`src/rtl/spi_burst_ctrl_pkg.sv`:
```
// Shared definitions for the SPI byte-burst sequencer: FSM encoding and default sizing.
package spi_burst_ctrl_pkg;

  localparam int SPI_BYTE_W  = 8;
  localparam int DEF_DEPTH   = 8;
  localparam int DEF_TIMEOUT = 64;

  typedef enum logic [1:0] {
    ST_IDLE  = 2'd0,
    ST_ISSUE = 2'd1,
    ST_WAIT  = 2'd2,
    ST_FIN   = 2'd3
  } state_t;

endpackage

```
`src/rtl/spi_byte_fifo.sv`:
```
// Synchronous show-ahead byte FIFO with occupancy count; head reads as zero while empty.
module spi_byte_fifo
  import spi_burst_ctrl_pkg::*;
#(
  parameter int DEPTH  = DEF_DEPTH,
  parameter int DATA_W = SPI_BYTE_W
) (
  input  logic                     clk,
  input  logic                     rst,
  input  logic                     wr,
  input  logic [DATA_W-1:0]        wdata,
  input  logic                     rd,
  output logic [DATA_W-1:0]        rdata,
  output logic                     empty,
  output logic [$clog2(DEPTH):0]   count
);

  localparam int AW = $clog2(DEPTH);
  localparam logic [AW:0] FULL_CNT = (AW+1)'(DEPTH);

  logic [DATA_W-1:0] mem [DEPTH];
  logic [AW-1:0]     wptr;
  logic [AW-1:0]     rptr;
  logic              full;
  logic              wr_ok;
  logic              rd_ok;

  assign full  = (count == FULL_CNT);
  assign empty = (count == '0);
  assign wr_ok = wr && !full;
  assign rd_ok = rd && !empty;
  assign rdata = empty ? '0 : mem[rptr];

  // Pointers wrap naturally because DEPTH is a power of two.
  always_ff @(posedge clk or posedge rst) begin
    if (rst) begin
      wptr  <= '0;
      rptr  <= '0;
      count <= '0;
    end else begin
      if (wr_ok) wptr <= wptr + 1'b1;
      if (rd_ok) rptr <= rptr + 1'b1;
      if (wr_ok && !rd_ok)      count <= count + 1'b1;
      else if (rd_ok && !wr_ok) count <= count - 1'b1;
    end
  end

  always_ff @(posedge clk) begin
    if (wr_ok) mem[wptr] <= wdata;
  end

endmodule

```
`src/rtl/spi_burst_ctrl.sv`:
```
// Byte-burst sequencer feeding an 8-bit SPI master: TX queue out, one start per byte, RX queue in.
module spi_burst_ctrl
  import spi_burst_ctrl_pkg::*;
#(
  parameter int DEPTH   = DEF_DEPTH,
  parameter int TIMEOUT = DEF_TIMEOUT
) (
  input  logic                  clk,
  input  logic                  rst,
  input  logic                  tx_wr,
  input  logic [SPI_BYTE_W-1:0] tx_data,
  output logic                  tx_full,
  output logic [4:0]            tx_count,
  input  logic                  go,
  output logic                  busy,
  output logic                  done,
  output logic                  err_timeout,
  output logic                  rx_ovf,
  input  logic                  rx_rd,
  output logic [SPI_BYTE_W-1:0] rx_data,
  output logic                  rx_empty,
  output logic                  spi_start,
  output logic [SPI_BYTE_W-1:0] spi_data,
  input  logic [SPI_BYTE_W-1:0] spi_rx_data,
  input  logic                  spi_rx_ready
);

  localparam int CW = $clog2(DEPTH) + 1;
  localparam logic [7:0] TIMEOUT_LAST = 8'(TIMEOUT - 1);

  state_t                state;
  state_t                state_nx;
  logic [7:0]            wait_cnt;
  logic                  tx_rd;
  logic                  rx_wr;
  logic                  go_ok;
  logic                  timeout_hit;
  logic                  tx_empty;
  logic                  rx_full;
  logic [CW-1:0]         tx_cnt;
  logic [CW-1:0]         rx_cnt;
  logic [SPI_BYTE_W-1:0] tx_head;

  spi_byte_fifo #(.DEPTH(DEPTH), .DATA_W(SPI_BYTE_W)) u_tx_fifo (
    .clk(clk), .rst(rst), .wr(tx_wr), .wdata(tx_data), .rd(tx_rd),
    .rdata(tx_head), .empty(tx_empty), .count(tx_cnt)
  );

  spi_byte_fifo #(.DEPTH(DEPTH), .DATA_W(SPI_BYTE_W)) u_rx_fifo (
    .clk(clk), .rst(rst), .wr(rx_wr), .wdata(spi_rx_data), .rd(rx_rd),
    .rdata(rx_data), .empty(rx_empty), .count(rx_cnt)
  );

  assign tx_full  = (tx_cnt == CW'(DEPTH));
  assign rx_full  = (rx_cnt == CW'(DEPTH));
  assign tx_count = 5'(tx_cnt);

  always_comb begin
    state_nx    = state;
    tx_rd       = 1'b0;
    rx_wr       = 1'b0;
    go_ok       = 1'b0;
    timeout_hit = 1'b0;
    case (state)
      ST_IDLE: begin
        if (go && !tx_empty) begin
          go_ok    = 1'b1;
          state_nx = ST_ISSUE;
        end
      end
      ST_ISSUE: begin
        tx_rd    = 1'b1;
        state_nx = ST_WAIT;
      end
      ST_WAIT: begin
        // A ready on the final counted cycle still wins over the timeout.
        if (spi_rx_ready) begin
          rx_wr    = 1'b1;
          state_nx = tx_empty ? ST_FIN : ST_ISSUE;
        end else if (wait_cnt == TIMEOUT_LAST) begin
          timeout_hit = 1'b1;
          state_nx    = ST_IDLE;
        end
      end
      ST_FIN:  state_nx = ST_IDLE;
      default: state_nx = ST_IDLE;
    endcase
  end

  always_ff @(posedge clk or posedge rst) begin
    if (rst) begin
      state       <= ST_IDLE;
      wait_cnt    <= '0;
      spi_start   <= 1'b0;
      spi_data    <= '0;
      busy        <= 1'b0;
      done        <= 1'b0;
      err_timeout <= 1'b0;
      rx_ovf      <= 1'b0;
    end else begin
      state       <= state_nx;
      spi_start   <= (state == ST_ISSUE);
      busy        <= (state != ST_IDLE);
      done        <= (state == ST_FIN);
      err_timeout <= timeout_hit;
      if (state == ST_ISSUE) begin
        spi_data <= tx_head;
        wait_cnt <= '0;
      end else if (state == ST_WAIT) begin
        wait_cnt <= wait_cnt + 8'd1;
      end
      if (go_ok)                rx_ovf <= 1'b0;
      else if (rx_wr && rx_full) rx_ovf <= 1'b1;
    end
  end

endmodule

```
`config.mk`:
```
export PLATFORM = asap7
export DESIGN_NAME = spi_burst_ctrl
export DESIGN_NICKNAME = d
export VERILOG_FILES = /design/src/rtl/spi_burst_ctrl_pkg.sv /design/src/rtl/spi_byte_fifo.sv /design/src/rtl/spi_burst_ctrl.sv
export SDC_FILE = /design/constraint.sdc
export NUM_CORES = 1
export LEC_CHECK = 0
export BUFFER_PORTS_ARGS = -buffer_cell BUFx2_ASAP7_75t_R
export CAP_MARGIN = 25
export CORE_ASPECT_RATIO = 1.5
export CORE_MARGIN = 1
export CORE_UTILIZATION = 60
export CORNER = TC
export CTS_CLUSTER_DIAMETER = 8
export DETAILED_ROUTE_END_ITERATION = 7
export GPL_TIMING_DRIVEN = 1
export PLACE_DENSITY = 0.8
export SYNTH_ARGS = -nofsm -noshare
export SYNTH_HDL_FRONTEND = slang
export SYNTH_HIERARCHICAL = 1
export SYNTH_MINIMUM_KEEP_SIZE = 0
export SYNTH_SLANG_ARGS = --single-unit
```
`constraint.sdc`:
```
# times in ps, capacitances in fF
create_clock -name clk -period 510 [get_ports clk]
set_input_delay 25.5 -clock clk [delete_from_list [all_inputs] [get_ports clk]]
set_output_delay 25.5 -clock clk [all_outputs]
set_load 0.5 [all_outputs]
```
==> flow_metrics.env, run 1 <==
export IMPL_status="complete, no violations"
export IMPL_synthTopCellsByArea="DFFHQNx1 (31%), DFFASRHQNx1 (14%), NAND2x1 (10%)"
export IMPL_n_antenna_cell=0
export IMPL_power_internal_mw=1.44
export IMPL_final_cells=1157
export IMPL_yosysTopAreaCell="DFFHQNx1"
export IMPL_rsz0062_at_grt="no"
export IMPL_cts_tree="built"
export IMPL_cp_required_ps=576
export IMPL_seqPwrFrac=0.405
export IMPL_pwr_density_cell_nw_per_um2=16200
export IMPL_finalSetupTns_ps=0
export IMPL_clockPowerShare=0.169
export IMPL_cts_made_buffers=17
export IMPL_die_w_um=13.6
export IMPL_grt_use_m4=0.0244
export IMPL_yosysWarnings=34
export IMPL_fin_crit_sh=0.780
export IMPL_hold_start="tx_data[5]"
export IMPL_crit_chain="NAND2x1, INVx1, BUFx3, INVx1, OR2x2, NAND2x1, FAx1, AND4x1, AO21x1, XNOR2x2"
export IMPL_synth_cell_types=31
export IMPL_nNetsFinal=1040
export IMPL_wl_per_cell_um=1.77
export IMPL_whs_ps=5.92
export IMPL_grt_busiest_layer="M3"
export IMPL_hold_end="u_tx_fifo/mem[4][5]"
export IMPL_switchingPower_mw=0.740
export IMPL_drtIter0Drc=156
export IMPL_hpwlAfterDp_um=1400
export IMPL_io_pins=50
export IMPL_yosysTopAreaCellShare=0.310
export IMPL_min_period_ps=398
export IMPL_setup_violations=0
export IMPL_comb_power_share=0.426
export IMPL_clock_skew_ps=5.91
export IMPL_grtUsageTotal=0.0999
export IMPL_crit_arrival_ps=464
export IMPL_switching_share=0.339
export IMPL_vdd_drop_max_mv=4.42
export IMPL_crit_path_top_delay_cell="DFFASRHQNx1"
export IMPL_multiInputGateArea_um2=55.3
export IMPL_cp_max_fo=14
export IMPL_total_power_mw=2.18
export IMPL_critical_path_class="reg -> reg"
export IMPL_cpPeakStageDelay_ps=104
export IMPL_cts_resized=0
export IMPL_maxCapViolations=0
export IMPL_clk_path_buf_depth=2
export IMPL_slew_violations=0
export IMPL_rows=64
export IMPL_ant_nets=0
export IMPL_hp_class="in -> reg"
export IMPL_grt_pass1_wl_um=3370
export IMPL_area_delta_synth_final_pct=11.5
export IMPL_die_area_um2=263
export IMPL_max_slew_margin=0.388
export IMPL_r2r_end="u_tx_fifo/count[2]"
export IMPL_synth_seq_cells=171
export IMPL_dpl_cell_area_um2=124
export IMPL_dp_slack_ps=121
export IMPL_rrSetupSlack_ps=112
export IMPL_use_m3=0.226
export IMPL_seq_area_um2=53.6
export IMPL_syn_area_per_cell_um2=0.131
export IMPL_firstDrtPassIters=3
export IMPL_p_leak_nw=102
export IMPL_dp_cells=1081
export IMPL_r2r_start="state[1]"
export IMPL_synth_area_um2=121
export IMPL_num_fill_cells=1021
export IMPL_netlist_instances=918
export IMPL_m2_usage=0.209
export IMPL_critPathCaptureType="register"
export IMPL_core_area_um2=199
export IMPL_drc=0
export IMPL_clk_pin_slew_ps=19
export IMPL_first_global_vias=7086
export IMPL_stdcell_area_um2=135
export IMPL_crit_path_start_kind="register"
export IMPL_cts_setup_buffers=0
export IMPL_portBuffers=48
export IMPL_hold_depth=4
export IMPL_htreeDepth=4
export IMPL_clk_latency_ps=86
export IMPL_fp_dieH_um=19.4
export IMPL_initial_core_util=0.607
export IMPL_drt_total_wl_um=2050
export IMPL_cts_root_buf="BUFx4"
export IMPL_hold_violations=0
export IMPL_num_vias=7740
export IMPL_cts_num_sinks=171
export IMPL_vias_per_cell=6.69
export IMPL_drive_gt1_frac=0.329
export IMPL_grt_remaining_overflow=0
export IMPL_worst_pin_slew_ps=196
export IMPL_yosysSeqAreaShare=0.445
export IMPL_final_util=0.677
export IMPL_gp_congestion=0.532
export IMPL_fmax_ghz=2.51
export IMPL_worst_r2r_cell_count=10
export IMPL_grt_max_degree=67
export IMPL_setup_ws_ps=112
-- critical path: cells and delay by family, from the launching register on --
kind | cells | cell delay (ps)
buffers and inverters | 3 | 60
AO/OA/AOI/OAI | 1 | 18
AND/OR/NAND/NOR | 4 | 135
flip-flops | 1 | 104
XOR/XNOR | 1 | 24
adder cells (fa/ha/maj) | 1 | 34
-- worst max path at each step --
stage	start	endpoint	slack (ps)	depth (start not counted)
finish	state[1]	u_tx_fifo/count[2]	112	10
global route	state[1]	u_tx_fifo/count[2]	99	10
CTS	state[1]	u_tx_fifo/count[2]	116	10
detailed placement	state[1]	u_tx_fifo/count[2]	121	10
global placement	state[1]	u_tx_fifo/count[2]	126	10
floorplan	state[0]	u_tx_fifo/count[2]	161	10
-- flip-flops by register name (all words and copies together) (netlist names), 4 cells and up --
signal and flops:
u_tx_fifo/count 4, wait_cnt 8, spi_data 8, u_rx_fifo/mem 64
u_rx_fifo/count 4, u_tx_fifo/mem 64
-- layout by cell type (no fill, tap or decap), drive strengths merged --
| cell type | Yosys | layout |
|---|---|---|
| NOR2 | 71 | 71 |
| TIELO | 1 | 1 |
| AO32 | 2 | 2 |
| NOR3 | 1 | 1 |
| AOI21 | 5 | 5 |
| OR4 | 34 | 34 |
| AND2 | 24 | 24 |
| OAI21 | 7 | 7 |
| AND3 | 14 | 14 |
| BUF | 58 | 117 |
| OR3 | 15 | 15 |
| TIEHI | 3 | 43 |
| NAND2 | 141 | 141 |
| XOR2 | 2 | 2 |
| DFFASRHQN | 43 | 43 |
| FA | 2 | 2 |
| INV | 120 | 124 |
| AO21 | 77 | 77 |
| DFFHQN | 128 | 128 |
| OR2 | 4 | 4 |
| XNOR2 | 13 | 13 |
| OA211 | 67 | 67 |
| OA21 | 74 | 74 |
| AND4 | 11 | 11 |
| CKINVDC | 0 | 8 |
| OR5 | 1 | 1 |
-- area by class of cell --
| type | instances | area share |
|---|---|---|
| Clock buffer | 20 | 0.0321 |
| Clock inverter | 12 | 0.0228 |
| Inverter | 120 | 0.0395 |
| Multi-Input combinational cell | 565 | 0.411 |
| Sequential cell | 171 | 0.399 |
| Tap cell | 128 | 0.0278 |
| Tie cell | 44 | 0.0143 |
| Timing Repair Buffer | 97 | 0.0540 |
-- cell families (layout without fill, tap and decap cells) --
family,count (synthesis),after routing,share of synthesized area
AND/OR/NAND/NOR,316,316,0.236
AO/OA/AOI/OAI,232,232,0.199
buffers and inverters,178,249,0.0954
flip-flops,171,171,0.445
XOR/XNOR,15,15,0.0200
other,4,44,0.00145
adder cells (fa/ha/maj),2,2,0.00339
-- metal layers --
| metal | wire, um | vias to the layer above |
|---|---|---|
| M5 | 41 | 0 |
| M6 | 0 | 0 |
| M3 | 1140 | 283 |
| M7 | 0 | - |
| M1 | - | 3157 |
| M2 | 745 | 4256 |
| M4 | 116 | 44 |
-- repair_timing --
item | in CTS | in global routing
setup endpoints to repair | 0 | 0
hold buffers | 44 | 0
hold endpoints to repair | 177 | 0
-- synthesized netlist by cell type (all sizes together) --
library cell	count
AND2	24
AND3	14
AND4	11
AO21	77
AO32	2
AOI21	5
BUF	58
DFFASRHQN	43
DFFHQN	128
FA	2
INV	120
NAND2	141
NOR2	71
NOR3	1
OA21	74
OA211	67
OAI21	7
OR2	4
OR3	15
OR4	34
OR5	1
TIEHI	3
TIELO	1
XNOR2	13
XOR2	2
-- power groups by stage --
stage	sequential [mW]	combinational [mW]	clock (mW)
CTS	0.886	0.930	0.371
global route	0.898	0.976	0.383
floorplan	0.868	0.847	0
detailed placement	0.899	0.919	0
global placement	0.897	0.912	0
finish	0.885	0.929	0.368
Note: power is estimated with default switching activity, not from simulation.
==> inputs of run 2 (changes only) <==
- ABC_AREA: unset -> 1
- CORE_UTILIZATION: 60 -> 56
- PLACE_DENSITY: 0.8 -> 0.79
- clock period: 510 -> 340 ps (I/O delays scaled with it)
==> run 2 against run 1 <==
Against the previous run:
- sequential share of layout area fell by 4.5 points
- sequential cell count unchanged
- count of clock-buffer cells in the layout is 7 higher
- non-clock buffer count is 40 higher
- synthesized cell count up 15%
- routed wire length increased by 24%
- power grew 70%
- worst hold slack worse by 2.3 ps
- highest routed layer unchanged
- global-route usage up 0.36 points
- worst setup slack worse by 100 ps
==> flow_metrics.env, run 2 <==
export IMPL_status="complete, no violations"
export IMPL_n_antenna_cell=0
export IMPL_drtIter0Drc=148
export IMPL_grt_remaining_overflow=0
export IMPL_portBuffers=48
export IMPL_synth_area_um2=135
export IMPL_area_delta_synth_final_pct=12.5
export IMPL_final_common_cell="AO21x1"
export IMPL_grtUsageTotal=0.104
export IMPL_synth_seq_cells=171
export IMPL_critPathCaptureType="output port"
export IMPL_yosysSeqAreaShare=0.398
export IMPL_wl_per_cell_um=1.89
export IMPL_synthTopCellsByArea="DFFHQNx1 (28%), AO21x1 (15%), DFFASRHQNx1 (12%)"
export IMPL_yosysWarnings=34
export IMPL_io_pins=50
export IMPL_hold_violations=0
export IMPL_crit_path_start_kind="register"
export IMPL_rows=70
export IMPL_max_slew_margin=0.382
export IMPL_stdcell_area_um2=152
export IMPL_num_fill_cells=1235
export IMPL_critical_path_class="reg -> out"
export IMPL_whs_ps=3.64
export IMPL_vias_per_cell=6.74
export IMPL_cts_num_sinks=171
export IMPL_htreeDepth=4
export IMPL_synth_async_reset_ratio=0.251
export IMPL_slew_violations=0
export IMPL_hpwlAfterDp_um=1730
export IMPL_vdd_drop_max_mv=6.89
export IMPL_crit_top_cell="AO21x1"
export IMPL_crit_arrival_ps=312
export IMPL_clk_latency_ps=85
export IMPL_final_cell_mix="AO21x1 (228), DFFHQNx1 (128), OR3x1 (114), NAND2x1 (107), BUFx2 (105)"
export IMPL_cpPeakStageDelay_ps=68
export IMPL_grt_max_degree=35
export IMPL_maxCapViolations=0
export IMPL_p_leak_nw=114
export IMPL_top_regs="u_rx_fifo/mem x64, u_tx_fifo/mem x64"
export IMPL_cts_root_buf="BUFx4"
export IMPL_netlist_instances=1053
export IMPL_first_global_vias=8626
export IMPL_clk_pin_slew_ps=17
export IMPL_drc=0
export IMPL_hp_class="in -> reg"
export IMPL_min_period_ps=329
export IMPL_synth_main_ff_cell="DFFHQNx1"
export IMPL_drt_total_wl_um=2530
export IMPL_synth_most_common_cell="AO21x1"
export IMPL_initial_core_util=0.564
export IMPL_drive_gt1_frac=0.240
export IMPL_core_area_um2=239
export IMPL_grt_pass1_wl_um=4130
export IMPL_cp_required_ps=323
export IMPL_num_vias=9011
export IMPL_setup_ws_ps=10.9
export IMPL_dpl_cell_area_um2=141
export IMPL_setup_violations=0
export IMPL_firstDrtPassIters=2
export IMPL_die_area_um2=308
export IMPL_nNetsFinal=1208
export IMPL_final_util=0.635
export IMPL_crit_path_top_delay_cell="DFFASRHQNx1"
export IMPL_syn_area_per_cell_um2=0.128
export IMPL_rsz0062_at_grt="no"
export IMPL_cts_tree="built"
export IMPL_ant_nets=0
export IMPL_cp_max_fo=34
export IMPL_yosysTopAreaCell="DFFHQNx1"
export IMPL_fmax_ghz=3.04
export IMPL_synth_cell_types=34
export IMPL_yosysTopAreaCellShare=0.277
export IMPL_pwr_density_cell_nw_per_um2=24500
export IMPL_clk_path_buf_depth=2
export IMPL_synthTopCellsByCount="AO21x1 (228), DFFHQNx1 (128), OR3x1 (114)"
export IMPL_dp_slack_ps=32.5
export IMPL_die_w_um=14.7
export IMPL_fp_dieH_um=21.0
export IMPL_cts_made_buffers=17
export IMPL_fin_crit_sh=0.968
export IMPL_crit_chain="BUFx6f, AO21x1, AO21x1, AND2x2, AOI21x1, BUFx2"
export IMPL_clock_skew_ps=5.16
export IMPL_worst_pin_slew_ps=198
export IMPL_gp_congestion=0.561
==> run 2: path summary, 6_finish.rpt <==
| kind | from | endpoint | slack [ps] | cells past startpoint |
|---|---|---|---|---|
| min in group asynchronous | rst | u_tx_fifo/rptr[2] | 11 | 5 |
| setup reg to reg | u_tx_fifo/count[2] | u_tx_fifo/mem[7][2] | 29 | 8 |
| setup / recovery | u_rx_fifo/rptr[0] | rx_data[2] | 11 | 6 |
| hold / removal | tx_data[7] | u_tx_fifo/mem[5][7] | 4 | 5 |
| max in group asynchronous | rst | state[0] | 279 | 4 |
| hold reg to reg | rx_ovf | rx_ovf | 59 | 1 |
==> run 2: cell type report <==
class / instances / area [um^2] / share of cell area
clock inverter: 5 / 0.685 / 0.00452
inverter: 88 / 4.27 / 0.0282
tap: 140 / 4.08 / 0.0269
sequential: 171 / 53.6 / 0.354
multi-input combinational: 725 / 70.8 / 0.467
timing repair buffer: 137 / 10.8 / 0.0712
clock buffer: 27 / 5.41 / 0.0357
tie: 44 / 1.92 / 0.0127
==> run 2: cell families after synthesis <==
family,after synthesis,share of synthesized area
fa+ha+maj,2,0.00303
compound gates,330,0.235
xor+xnor,14,0.0167
other cells,4,0.00130
simple gates,379,0.271
buf+inv,153,0.0750
flops,171,0.398
==> run 2: critical path, delay by kind of cell (launching register included) <==
kind	cells	cell delay [ps]
AOI/OAI and AO/OA	3	68
and+or+nand+nor	1	21
buffers and inverters	2	55
DFF	1	68
==> run 2: power by group <==
group	switching, mW	internal (mW)	leakage (nW)
Combinational	1.02	0.835	68.7
Clock	0.228	0.336	8.59
Sequential	0.188	1.11	36.6
==> run 2: per-stage QoR <==
| stage | cells | power, mW | TNS (ps) |
|---|---|---|---|
| 2_1_floorplan | 1093 | 2.91 | -17.3 |
| 3_3_place_gp | 1248 | 3.10 | 0 |
| 3_5_place_dp | 1248 | 3.13 | 0 |
| 4_1_cts | 1335 | 3.71 | 0 |
| 5_1_grt | 1337 | 3.84 | 0 |
| 6_report | 1337 | 3.71 | 0 |
==> run 2: what timing repair did <==
item	CTS	global route
endpoints found under the hold margin	183	0
setup buffers	2	2
pin swaps	0	0
endpoints found under the setup margin	8	8
resized for setup	1	7
hold buffers	53	0
==> run 2: layer usage <==
metal | routed length, um | share of wire | global-route usage | vias up
M1 | - | - | - | 3697
M2 | 865 | 0.34 | 0.206 | 4905
M3 | 1470 | 0.58 | 0.248 | 368
M4 | 155 | 0.061 | 0.0199 | 41
M5 | 45 | 0.018 | 0.0225 | 0
M6 | 0 | 0 | 0 | 0
M7 | 0 | 0 | 0 | -
==> inputs of run 3 (changes only) <==
- CELL_PAD_IN_SITES_DETAIL_PLACEMENT: unset -> 2
- CELL_PAD_IN_SITES_GLOBAL_PLACEMENT: unset -> 2
- CORE_UTILIZATION: 56 -> 44
- PLACE_DENSITY: 0.79 -> unset
- PLACE_DENSITY_LB_ADDON: unset -> 0.1
- clock period: 340 -> 395 ps (I/O delays scaled with it)
==> run 3 against run 2 <==
Against the previous run:
- routed wire length up 20%
- global-route usage shrank 0.34 points
- sequential power shrank 13%
- register-to-register slack barely moved
- critical path type unchanged
- largest cell class unchanged
==> flow_metrics.env, run 3 (same netlist as run 2, synthesis figures left out) <==
export IMPL_status="complete, no violations"
export IMPL_n_antenna_cell=0
export IMPL_worst_r2r_cell_count=7
export IMPL_drt_total_wl_um=3050
export IMPL_die_area_um2=382
export IMPL_fp_dieH_um=23.4
export IMPL_switchingPower_mw=1.27
export IMPL_comb_power_share=0.481
export IMPL_switching_share=0.384
export IMPL_whs_ps=2.88
export IMPL_critPathCaptureType="output port"
export IMPL_total_power_mw=3.32
export IMPL_crit_path_start_kind="register"
export IMPL_dpl_cell_area_um2=141
export IMPL_grt_remaining_overflow=0
export IMPL_final_util=0.500
export IMPL_dp_cells=1261
export IMPL_r2r_end="u_tx_fifo/mem[6][2]"
export IMPL_clock_skew_ps=5.71
export IMPL_seqPwrFrac=0.340
export IMPL_firstDrtPassIters=3
export IMPL_io_pins=50
export IMPL_htreeDepth=4
export IMPL_hpwlAfterDp_um=2110
export IMPL_critical_path_class="reg -> out"
export IMPL_drtIter0Drc=125
export IMPL_top_regs="u_rx_fifo/mem x64, u_tx_fifo/mem x64"
export IMPL_p_leak_nw=115
export IMPL_hp_class="in -> reg"
export IMPL_cts_root_buf="BUFx8"
export IMPL_final_common_cell="AO21x1"
export IMPL_crit_arrival_ps=355
export IMPL_r2r_start="u_tx_fifo/count[2]"
export IMPL_clockPowerShare=0.179
export IMPL_rsz0062_at_grt="no"
export IMPL_dp_slack_ps=34.2
export IMPL_cts_tree="built"
export IMPL_die_w_um=16.3
export IMPL_wl_per_cell_um=2.28
export IMPL_vdd_drop_max_mv=5.48
export IMPL_hold_violations=0
export IMPL_maxCapViolations=0
export IMPL_cp_max_fo=18
export IMPL_ant_nets=0
export IMPL_initial_core_util=0.443
export IMPL_cp_required_ps=375
export IMPL_drc=0
export IMPL_fmax_ghz=2.67
export IMPL_gp_congestion=0.550
export IMPL_nNetsFinal=1193
export IMPL_power_internal_mw=2.04
export IMPL_rows=79
export IMPL_worstSetupEndpoint="rx_data[7]"
export IMPL_setup_violations=0
export IMPL_rrSetupSlack_ps=29
export IMPL_final_cell_mix="AO21x1 (228), DFFHQNx1 (128), OR3x1 (114), NAND2x1 (107), BUFx2 (97)"
export IMPL_grt_pass1_wl_um=4880
export IMPL_clk_pin_slew_ps=13
export IMPL_setup_ws_ps=20.6
export IMPL_pwr_density_cell_nw_per_um2=21800
export IMPL_setup_worst_path_start="u_rx_fifo/rptr[1]"
export IMPL_grt_max_degree=35
export IMPL_drive_gt1_frac=0.226
export IMPL_slew_violations=0
export IMPL_area_delta_synth_final_pct=12.8
export IMPL_num_vias=9001
export IMPL_min_period_ps=374
export IMPL_final_cells=1338
export IMPL_portBuffers=48
export IMPL_cts_made_buffers=17
export IMPL_num_fill_cells=2042
export IMPL_fin_crit_sh=0.948
export IMPL_cts_num_sinks=171
export IMPL_first_global_vias=9447
export IMPL_finalSetupTns_ps=0
export IMPL_core_area_um2=304
export IMPL_clk_path_buf_depth=2
export IMPL_max_slew_margin=0.365
export IMPL_clk_latency_ps=79
export IMPL_vias_per_cell=6.73
export IMPL_stdcell_area_um2=152
export IMPL_grtUsageTotal=0.100
export IMPL_worst_pin_slew_ps=203
==> run 3: changes by cell type in the layout (fill, tap and decap cells not counted), moves of 2 or more <==
cell / before / now
INVx2: 6 / 4
BUFx16f: 0 / 16
BUFx6f: 5 / 2
BUFx2: 105 / 97
BUFx10: 17 / 2
BUFx3: 31 / 25
BUFx4f: 2 / 4
INVx1: 74 / 77
==> run 3: layer usage <==
layer | track usage | wire, um | vias to the layer above
M1 | - | - | 3665
M2 | 0.192 | 1100 | 5119
M3 | 0.246 | 1820 | 172
M4 | 0.0154 | 82 | 45
M5 | 0.0236 | 51 | 0
M6 | 0 | 0 | 0
M7 | 0 | 0 | -
==> run 3: worst min path at each step <==
stage	startpoint	end	cells after the start
after floorplan	rst	u_rx_fifo/count[0]	1
after global placement	spi_rx_data[7]	u_rx_fifo/mem[3][7]	2
after detailed placement	spi_rx_data[2]	u_rx_fifo/mem[2][2]	2
after CTS	spi_rx_data[3]	u_rx_fifo/mem[3][3]	4
after global routing	spi_rx_data[3]	u_rx_fifo/mem[3][3]	4
final	spi_rx_data[3]	u_rx_fifo/mem[3][3]	4
==> run 3: what timing repair did <==
item,CTS,global route
setup buffers,0,0
gates resized for setup,0,1
setup endpoints to repair,0,1
hold buffers,47,0
hold endpoints to repair,118,0
==> run 3: critical path, stage by stage (launching register included) <==
cell and delay [ps]:
DFFASRHQNx1 55, BUFx3 37, INVx1 65, AO21x1 38
AO21x1 22, AND2x2 22, AOI21x1 12, BUFx2 20
==> run 3: power by group through the flow <==
stage                     Sequential [mW]  Clock (mW)  Combinational (mW)
after CTS                            1.13       0.602                1.61
after detailed placement             1.14           0                1.58
after global routing                 1.14       0.618                1.69
after global placement               1.14           0                1.57
final                                1.13       0.595                1.60
after floorplan                      1.11           0                1.39
==> run 3: final cells by class <==
class	count	area (um^2)	share of cell area
Tie cell	44	1.92	0.0127
Clock buffer	27	7.20	0.0474
Sequential cell	171	53.6	0.353
Timing Repair Buffer	122	9.40	0.0619
Multi-Input combinational cell	725	70.8	0.466
Inverter	88	4.21	0.0277
Tap cell	158	4.61	0.0303
Clock inverter	3	0.219	0.00144
